## src/rtl/fft_twf_pkg.sv

```systemverilog
// Shared definitions for the FFT twiddle-factor blocks.
//   bitrev     : reverse the low 'w' bits of a value
//   qcos       : one entry of the quarter-wave cosine table,
//                round(2^frac * cos(2*pi*r/n)), round half away from zero,
//                computed in integer fixed point so it folds at elaboration
//   quad_e     : quadrant of the twiddle exponent (top two exponent bits)
//   seq_state_e: auto-sequencer states
package fft_twf_pkg;

  typedef enum logic [1:0] {
    QUAD0 = 2'd0,   // ( a, -b)
    QUAD1 = 2'd1,   // (-b, -a)
    QUAD2 = 2'd2,   // (-a,  b)
    QUAD3 = 2'd3    // ( b,  a)
  } quad_e;

  typedef enum logic {
    SEQ_IDLE = 1'b0,
    SEQ_RUN  = 1'b1
  } seq_state_e;

  localparam int     TRIG_FB = 30;
  // pi in Q30
  localparam longint PI_Q30  = 64'sd3373259426;

  function automatic int unsigned bitrev(input int unsigned v, input int unsigned w);
    int unsigned res;
    res = 0;
    for (int unsigned i = 0; i < w; i++) begin
      res = (res << 1) | ((v >> i) & 32'd1);
    end
    return res;
  endfunction

  // Taylor series of cos(x), x in [0, pi/2], Q30 arithmetic. The end points
  // are returned exactly so truncation error can never flip them.
  function automatic int qcos(input int n, input int frac, input int r);
    longint x;
    longint x2;
    longint term;
    longint sum;
    longint scaled;
    if (r == 0) return (1 << frac);
    if (4 * r == n) return 0;
    x    = (2 * PI_Q30 * longint'(r)) / longint'(n);
    x2   = (x * x) >>> TRIG_FB;
    term = 64'sd1 <<< TRIG_FB;
    sum  = term;
    for (int k = 1; k <= 12; k++) begin
      term = (-((term * x2) >>> TRIG_FB)) / longint'((2 * k - 1) * (2 * k));
      sum  = sum + term;
    end
    scaled = (sum <<< frac) + (64'sd1 <<< (TRIG_FB - 1));
    return int'(scaled >>> TRIG_FB);
  endfunction

endpackage

```

## src/rtl/twf_qtable.sv

```systemverilog
// Quarter-wave cosine table, N/4+1 entries, with two registered read ports.
//   i_clk    : clock
//   i_addr_a : read address, port A (0..N/4)
//   i_addr_b : read address, port B (0..N/4)
//   o_a, o_b : signed table values, one cycle after the address
module twf_qtable
  import fft_twf_pkg::*;
#(
  parameter  int N       = 64,
  parameter  int FRAC    = 7,
  parameter  int W_WIDTH = 10,
  localparam int QN      = N / 4,
  localparam int QW      = $clog2(QN) + 1
) (
  input  logic                      i_clk,
  input  logic [QW-1:0]             i_addr_a,
  input  logic [QW-1:0]             i_addr_b,
  output logic signed [W_WIDTH-1:0] o_a,
  output logic signed [W_WIDTH-1:0] o_b
);

  logic signed [W_WIDTH-1:0] w_tab [QN+1];
  logic signed [W_WIDTH-1:0] r_a;
  logic signed [W_WIDTH-1:0] r_b;

  for (genvar g = 0; g <= QN; g++) begin : g_tab
    localparam int CV = qcos(N, FRAC, g);
    assign w_tab[g] = W_WIDTH'(CV);
  end

  always_ff @(posedge i_clk) begin
    r_a <= w_tab[i_addr_a];
    r_b <= w_tab[i_addr_b];
  end

  assign o_a = r_a;
  assign o_b = r_b;

endmodule

```

## src/rtl/twf_gen.sv

```systemverilog
// Twiddle-factor generator for one FFT stage. Entry (row, col) of the
// ROWS x COLS grid returns W_N^e, e = bitrev(row)*col mod N, rebuilt from a
// quarter-wave cosine table. Three-cycle pipeline, one request per cycle.
//   i_clk       : clock
//   i_rst_n     : synchronous active-low reset
//   i_valid     : external lookup request (dropped while sequencer busy)
//   i_addr      : {row, col}
//   i_inverse   : 1 = conjugate output
//   i_seq_start : pulse, starts an auto-sweep of addr 0..N-1
//   o_seq_busy  : sequencer issuing
//   o_valid     : o_w_re/o_w_im valid
//   o_last      : final coefficient of a sweep
//   o_w_re/im   : signed coefficient, 1.0 = 2^FRAC
//
// Sequencer states
//   state    | meaning
//   SEQ_IDLE | external requests pass through; waits for i_seq_start
//   SEQ_RUN  | issues addr = cnt each cycle, last on cnt = N-1
module twf_gen
  import fft_twf_pkg::*;
#(
  parameter  int N       = 64,
  parameter  int ROWS    = 8,
  parameter  int W_WIDTH = 10,
  parameter  int FRAC    = 7,
  localparam int ADDR_W  = $clog2(N),
  localparam int COLS    = N / ROWS,
  localparam int RB      = $clog2(ROWS),
  localparam int CB      = $clog2(COLS)
) (
  input  logic                      i_clk,
  input  logic                      i_rst_n,
  input  logic                      i_valid,
  input  logic [ADDR_W-1:0]         i_addr,
  input  logic                      i_inverse,
  input  logic                      i_seq_start,
  output logic                      o_seq_busy,
  output logic                      o_valid,
  output logic                      o_last,
  output logic signed [W_WIDTH-1:0] o_w_re,
  output logic signed [W_WIDTH-1:0] o_w_im
);

  localparam int QN = N / 4;
  localparam int QW = ADDR_W - 1;
  localparam logic [QW-1:0] QN_ADDR = QW'(QN);

  // ---------------- sequencer ----------------
  seq_state_e        r_state;
  seq_state_e        w_state_nxt;
  logic [ADDR_W-1:0] r_cnt;
  logic [ADDR_W-1:0] w_cnt_nxt;
  logic              r_seq_inv;
  logic              w_seq_inv_nxt;

  logic              w_req_valid;
  logic              w_req_last;
  logic              w_req_inv;
  logic [ADDR_W-1:0] w_req_addr;

  always_ff @(posedge i_clk) begin
    if (!i_rst_n) begin
      r_state   <= SEQ_IDLE;
      r_cnt     <= '0;
      r_seq_inv <= 1'b0;
    end else begin
      r_state   <= w_state_nxt;
      r_cnt     <= w_cnt_nxt;
      r_seq_inv <= w_seq_inv_nxt;
    end
  end

  always_comb begin
    w_state_nxt   = r_state;
    w_cnt_nxt     = r_cnt;
    w_seq_inv_nxt = r_seq_inv;
    w_req_valid   = 1'b0;
    w_req_last    = 1'b0;
    w_req_inv     = i_inverse;
    w_req_addr    = i_addr;
    case (r_state)
      SEQ_IDLE: begin
        // a start in the same cycle as an external request wins
        if (i_seq_start) begin
          w_state_nxt   = SEQ_RUN;
          w_cnt_nxt     = '0;
          w_seq_inv_nxt = i_inverse;
        end else begin
          w_req_valid = i_valid;
        end
      end
      SEQ_RUN: begin
        w_req_valid = 1'b1;
        w_req_addr  = r_cnt;
        w_req_inv   = r_seq_inv;
        w_cnt_nxt   = r_cnt + ADDR_W'(1);
        if (r_cnt == ADDR_W'(N - 1)) begin
          w_req_last  = 1'b1;
          w_state_nxt = SEQ_IDLE;
          w_cnt_nxt   = '0;
        end
      end
      default: w_state_nxt = SEQ_IDLE;
    endcase
  end

  assign o_seq_busy = (r_state == SEQ_RUN);

  // ---------------- S1: exponent ----------------
  logic [RB-1:0]     w_row;
  logic [CB-1:0]     w_col;
  logic [ADDR_W-1:0] w_row_rev;
  logic [ADDR_W-1:0] w_e;

  assign w_row     = w_req_addr[ADDR_W-1:CB];
  assign w_col     = w_req_addr[CB-1:0];
  assign w_row_rev = ADDR_W'(bitrev(32'(w_row), RB));
  // ADDR_W-wide product wraps, giving mod N for free
  assign w_e       = w_row_rev * ADDR_W'(w_col);

  logic              r_s1_valid;
  logic              r_s1_last;
  logic              r_s1_inv;
  logic [ADDR_W-1:0] r_s1_e;

  always_ff @(posedge i_clk) begin
    if (!i_rst_n) begin
      r_s1_valid <= 1'b0;
      r_s1_last  <= 1'b0;
    end else begin
      r_s1_valid <= w_req_valid;
      r_s1_last  <= w_req_last;
    end
  end

  always_ff @(posedge i_clk) begin
    r_s1_inv <= w_req_inv;
    r_s1_e   <= w_e;
  end

  // ---------------- S2: table reads ----------------
  logic [ADDR_W-3:0]         w_r;
  logic [QW-1:0]             w_addr_a;
  logic [QW-1:0]             w_addr_b;
  logic signed [W_WIDTH-1:0] w_a;
  logic signed [W_WIDTH-1:0] w_b;

  assign w_r      = r_s1_e[ADDR_W-3:0];
  assign w_addr_a = {1'b0, w_r};
  assign w_addr_b = QN_ADDR - {1'b0, w_r};

  twf_qtable #(
    .N       (N),
    .FRAC    (FRAC),
    .W_WIDTH (W_WIDTH)
  ) u_qtable (
    .i_clk    (i_clk),
    .i_addr_a (w_addr_a),
    .i_addr_b (w_addr_b),
    .o_a      (w_a),
    .o_b      (w_b)
  );

  logic  r_s2_valid;
  logic  r_s2_last;
  logic  r_s2_inv;
  quad_e r_s2_q;

  always_ff @(posedge i_clk) begin
    if (!i_rst_n) begin
      r_s2_valid <= 1'b0;
      r_s2_last  <= 1'b0;
    end else begin
      r_s2_valid <= r_s1_valid;
      r_s2_last  <= r_s1_last;
    end
  end

  always_ff @(posedge i_clk) begin
    r_s2_inv <= r_s1_inv;
    r_s2_q   <= quad_e'(r_s1_e[ADDR_W-1:ADDR_W-2]);
  end

  // ---------------- S3: quadrant mapping, conjugate ----------------
  logic signed [W_WIDTH-1:0] w_re_map;
  logic signed [W_WIDTH-1:0] w_im_map;
  logic signed [W_WIDTH-1:0] w_im_fin;

  always_comb begin
    w_re_map = w_a;
    w_im_map = -w_b;
    case (r_s2_q)
      QUAD0: begin w_re_map =  w_a; w_im_map = -w_b; end
      QUAD1: begin w_re_map = -w_b; w_im_map = -w_a; end
      QUAD2: begin w_re_map = -w_a; w_im_map =  w_b; end
      QUAD3: begin w_re_map =  w_b; w_im_map =  w_a; end
      default: ;
    endcase
    w_im_fin = r_s2_inv ? -w_im_map : w_im_map;
  end

  logic                      r_out_valid;
  logic                      r_out_last;
  logic signed [W_WIDTH-1:0] r_w_re;
  logic signed [W_WIDTH-1:0] r_w_im;

  always_ff @(posedge i_clk) begin
    if (!i_rst_n) begin
      r_out_valid <= 1'b0;
      r_out_last  <= 1'b0;
      r_w_re      <= '0;
      r_w_im      <= '0;
    end else begin
      r_out_valid <= r_s2_valid;
      r_out_last  <= r_s2_valid & r_s2_last;
      if (r_s2_valid) begin
        r_w_re <= w_re_map;
        r_w_im <= w_im_fin;
      end
    end
  end

  assign o_valid = r_out_valid;
  assign o_last  = r_out_last;
  assign o_w_re  = r_w_re;
  assign o_w_im  = r_w_im;

endmodule

```

## config.mk

```make
export PLATFORM = ihp-sg13g2
export DESIGN_NAME = twf_gen
export DESIGN_NICKNAME = d
export VERILOG_FILES = /design/src/rtl/fft_twf_pkg.sv /design/src/rtl/twf_qtable.sv /design/src/rtl/twf_gen.sv
export SDC_FILE = /design/constraint.sdc
export NUM_CORES = 1
export LEC_CHECK = 0
export ABC_AREA = 0
export BUFFER_PORTS_ARGS = -buffer_cell sg13g2_buf_4
export CORE_MARGIN = 20
export CORE_UTILIZATION = 45
export DETAILED_ROUTE_END_ITERATION = 7
export PLACE_DENSITY = 0.69
export SETUP_SLACK_MARGIN = 0.3
export SLEW_MARGIN = 5
export SYNTH_ARGS = -nofsm -noshare
export SYNTH_HDL_FRONTEND = slang
export SYNTH_HIERARCHICAL = 1
export SYNTH_SLANG_ARGS = --single-unit
```

## constraint.sdc

```tcl
create_clock -name i_clk -period 2.2 [get_ports i_clk]
set_input_delay 0.44 -clock i_clk [delete_from_list [all_inputs] [get_ports i_clk]]
set_output_delay 0.44 -clock i_clk [all_outputs]
set_load 0.05 [all_outputs]
```

; Word level (Yosys, flattened, before mapping)
; Memories as Yosys holds them, arrays and structs flattened. A register that Yosys moved wholly into a read port is not among the register bits.
; Cells that the tools add are included.
; W data, S select, Z words.
[totals]
register_bits = 44
rom_bits = 640
elab_cells = 51
n_memories = 2
[memory_table]
columns = name, words, word_bits, rd, rd_ports_with_merged_regs, write_ports, line_no
row1 = (name not given), 32, 10, 1, 1, 0, twf_qtable.sv:32  ; r_a <= w_tab[i_addr_a];
row2 = (name not given), 32, 10, 1, 1, 0, twf_qtable.sv:33  ; r_b <= w_tab[i_addr_b];
[classes]
n_addsub = 5
multipliers = 1
n_eq_ne = 5
muxes = 14
n_bitwise = 6
n_reduce_logical = 3
[op_table]
columns = cell, n
row1 = $pmux W10 S4, 2
row2 = $neg A10 Y10, 3
row3 = $mux W6, 3
row4 = $pmux W6 S2, 1
row5 = $mux W10, 1
row6 = $add A6 B1 Y6 const B, 1
row7 = $eq A6 B6 Y1 const B, 1
row8 = $mul A3 B3 Y6, 1
row9 = $not A4 Y6, 1
row10 = $not A5 Y6, 1
row11 = $mux W1, 5
row12 = $sub A5 B4 Y5 const A, 1
row13 = $eq A2 B2 Y1 const B, 2
row14 = $pmux W1 S2, 2
row15 = $reduce_and A2 Y1, 2
row16 = $or A3 B1 Y3, 1
row17 = $eq A2 B1 Y1 const B, 1
row18 = $logic_not A2 Y1, 1
row19 = $ne A2 B2 Y1 const B, 1
row20 = $or A2 B1 Y2, 1
row21 = $and A1 B1 Y1, 1
row22 = $not A1 Y1, 1

; Longest topological paths before layout
[depth]
ltp_word = 4
mapped_depth = 9
ltp_nobuf = 7

; Hierarchy
; The synthesis kept the hierarchy.
[by_module_without_submodules]
columns = module, n_inst, cells_each, area_each_um2, seq_area_each_um2
row1 = twf_gen, 1, 441, 6292.0, 2155.5
row2 = twf_qtable, 1, 98, 1642.0, 783.8

; Least setup slack after synthesis
; Ideal clock, no wire load.
[synth_path]
path_type = reg2reg
from = register u_qtable.r_a[0], in the netlist u_qtable/o_a[0]
to = register r_w_im[9], in the netlist o_w_im[9]
arrival_time_ns = 1.356
setup_slack_ns = 0.726
path_stages_with_launch = 10
path_buffers = 2
synth_period_minus_slack_ns = 1.474
cell_sequence = dfrbpq_1 > buf_8 > nor4_2 > buf_8 > or4_1 > nand4_1 > nor4_2 > nand3_1 > or4_1 > and4_1
[synth_via]
elab_chain_len = 4
[synth_rtl]
columns = item, line_no
row1 = "start, declared", twf_qtable.sv:23  ; logic signed [W_WIDTH-1:0] r_a;
row2 = $neg A10 Y10, twf_gen.sv:194  ; QUAD1: begin w_re_map = -w_b; w_im_map = -w_a; end
row3 = $pmux W10 S4 (*), twf_gen.sv:192  ; case (r_s2_q)
row4 = $neg A10 Y10, twf_gen.sv:199  ; w_im_fin = r_s2_inv ? -w_im_map : w_im_map;
row5 = $mux W10 (*), twf_gen.sv:199
row6 = "end signal, assigned", twf_gen.sv:218  ; r_w_im <= w_im_fin;
row7 = "end, declared", twf_gen.sv:205  ; logic signed [W_WIDTH-1:0] r_w_im;
; Every way passes the cells marked *; elsewhere a longest branch is shown, timed or not.
; A chain may end at the register's enable or synchronous reset.

; Worst setup path after layout
[layout_path]
from = register u_qtable.r_a[1], in the netlist u_qtable/o_a[1]
to = register r_w_im[8], in the netlist o_w_im[8]
; The elaborated chain is that of the path after synthesis.

==> results.toml <==
[yosys]
netlist.area_leader.share_pct = 37.0
synthCells = 539
yosysMostFrequentCell = "dfrbpq_1"
ys_ff_latch = 60
synth.top_cells.by_area = "dfrbpq_1, a21oi_1, o21ai_1, buf_8, nor2_1"
synth_cell_type_count = 39
syn_area_per_cell_um2 = 14.7
yosys.area.top_type = "dfrbpq_1"
ys_top_cells_by_count = "dfrbpq_1, a21oi_1, nor2_1, o21ai_1, nand2_1"
ys_seq_area_share_pct = 37.0
synthesis.area_mm2 = 0.00793
synth_ff_type = "dfrbpq_1"
yosysWarnings = 4

[critical_path]
crit_required_ns = 2.41
cp_common_cell = "nand2_1"
cp.arrival_ns = 1.98
worstPathMaxFanout = 8
cpPeakStageDelay_ns = 0.28
worstPathCellList = "buf_1 > nor4_2 > buf_2 > nand2_1 > a221oi_1 > nand2_1 > or4_1 > mux2_1 > nand3_1"
criticalPathCategory = "flip-flop to flip-flop"
cp-start-kind = "flip-flop"
path_buf_inv = 2
end_kind = "flip-flop"
critical-path-slowest-cell = "nor4_2"
crit_family = "simple AND/OR/NAND/NOR gates"

[route]
wl_metal4_um = 724
vias_per_cell = 6.06
ant_nets = 0
detail_route.wl_per_cell_um = 21.6
first_iter_violations = 192
metal3WireLength_um = 5500
drt-metal2-wl_um = 7960
drcViolationCount = 0
totalWireLength_um = 14200
first_pass_iters = 4
num_vias = 3973

[floorplan]
ioPinCount = 34
dieArea_mm2 = 0.0299
initial_core_util_pct = 46.6
die_x_um = 173
num_rows = 34
core-area_mm2 = 0.0170
die_h_um = 173
taps = 0

[clock_tree]
htreeDepth = 4
cts_buffers = 17
insertion_delay_ns = 0.33
clockBufferDepth = 2
root_buffer = "buf_4"
cts_tree = "built"
clock-sinks = 60
path_clk_slew_ns = 0.03

[global_route]
grt_pass1_wl_um = 22900
grt_usage_pct = 6.62
antenna_found_initial = 0
grt_max_degree = 17
grt_pass1_vias = 3733
grt-ovfl-total = 0

[outcome]
violations = "max-fanout violations"
status = "finished, violations left"

[power_and_ir_drop]
p_per_area_mw_per_mm2 = 387
leakagePower_uw = 0.544
design_power_total_uw = 3470
irDropWorstVdd_mv = 3.53

[final_layout]
regArea_mm2 = 0.00294
drive_gt1_share_pct = 11.0
fillers = 988
multi_input_area_mm2 = 0.00414
antenna_cells = 0
syn_to_final_growth_pct = 13.1
fin_nets = 665

[placed_design]
place_hpwl_um = 10900
place_congestion = 0.504
portBuffers = 33

[timing]
period_share_pct = 80.6
hold_viol = 0
slew_viol_final = 0
final-setup-viol-count = 0
fin_skew_ns = 0.00518
slew_headroom_pct = 86.4
fin_tns_setup_ns = 0
rsz0062_at_grt = "false"
worst_pin_slew_ns = 0.340
drv_fanout = 1
fmax_mhz = 564
finalCriticalPeriod_ns = 1.77

[flow_run]
drv_cap = 0

[worst_hold_path]
min_path_type = "flip-flop to flip-flop"
==> cell usage in the layout, fill, tap and decap left out, types with 10 or more instances in the layout <==
cell type / n
a22oi_1: 10
buf_1: 51
o21ai_1: 44
nor2b_1: 23
a21oi_1: 47
nand2b_1: 16
buf_4: 34
and2_1: 15
a221oi_1: 18
nor4_1: 13
buf_8: 16
mux2_1: 17
a21o_1: 13
nor3_1: 16
inv_1: 17
dfrbpq_1: 60
tiehi: 60
nor2_1: 47
nand2_1: 35
tielo: 12
nand3_1: 19
xnor2_1: 10
==> what timing repair did <==
action / 4_1_cts / 5_1_grt
hold buffers: 0 / 0
setup buffers: 0 / 2
gates resized for setup: 0 / 1
setup endpoints to repair: 0 / 5
==> layout make-up <==
class                   instances  share of cell area [%]
flip-flops and latches         60                    32.8
repair buffers                 86                    9.66
tie cells                      72                    5.82
clock buffers                  17                    4.37
inverters                      16                    1.07
clock inverters                 4                   0.243
multi-input cells             401                    46.1
==> metrics by stage <==
step / utilization (%) / cell area (um^2) / cells / setup slack [ns] / hold WS [ns]
floorplan: - / 8430 / 607 / 0.726 / 0.184
global placement: 50.2 / 8540 / 633 / 0.501 / 0.186
detailed placement: 50.2 / 8540 / 633 / 0.444 / 0.184
CTS: 52.6 / 8960 / 654 / 0.418 / 0.199
global route: 52.7 / 8970 / 656 / 0.319 / 0.204
finish: 52.7 / 8970 / 656 / 0.426 / 0.194
==> final timing paths <==
kind	startpoint	endpoint	slack, ns	depth (start not counted)
max reg2reg	u_qtable/o_a[1]	o_w_im[8]	0.43	9
max	u_qtable/o_a[1]	o_w_im[8]	0.43	9
min	r_s1_e[5]	r_s2_q[1]	0.19	0
min reg2reg	r_s1_e[5]	r_s2_q[1]	0.19	0
==> worst reg2reg max path: cells and delay by family, from the launching register on <==
family                 cells  stage delay (ns)
and+or+nand+nor            5             0.78
buffers and inverters      2             0.33
AOI/OAI and AO/OA          1             0.26
DFF                        1             0.17
muxes                      1             0.12
==> metal layers <==
| metal | global-route usage (%) | up-vias | part of all wire, % |
|---|---|---|---|
| Metal5 | 0 | - | 0 |
| Metal4 | 0.263 | 0 | 5.1 |
| Metal3 | 9.11 | 127 | 39 |
| Metal2 | 18.2 | 1748 | 56 |
| Metal1 | - | 2098 | - |
==> flip-flops by register name (all words and copies together) (netlist names) <==
name	count
o_last	1
o_seq_busy	1
o_valid	1
o_w_im	10
o_w_re	10
r_cnt	6
r_s1_e	6
r_s1_inv	1
r_s1_last	1
r_s1_valid	1
r_s2_inv	1
r_s2_last	1
r_s2_q	2
r_s2_valid	1
r_seq_inv	1
u_qtable/o_a	8
u_qtable/o_b	8
==> power breakdown <==
group	switching (uW)	internal, uW	total, uW
clock network	320	552	872
logic	533	386	920
registers	68.2	1610	1680
==> logic make-up after synthesis <==
logic type / Yosys count / share of synthesized area, %
AND/OR/NAND/NOR: 233 / 27.5
AO/OA/AOI/OAI: 132 / 17.1
buffers and inverters: 74 / 10.5
flip-flops: 60 / 37.0
multiplexers: 19 / 4.39
XOR/XNOR: 17 / 3.11
other: 4 / 0.366
Note: power is estimated with default switching activity, not from simulation.
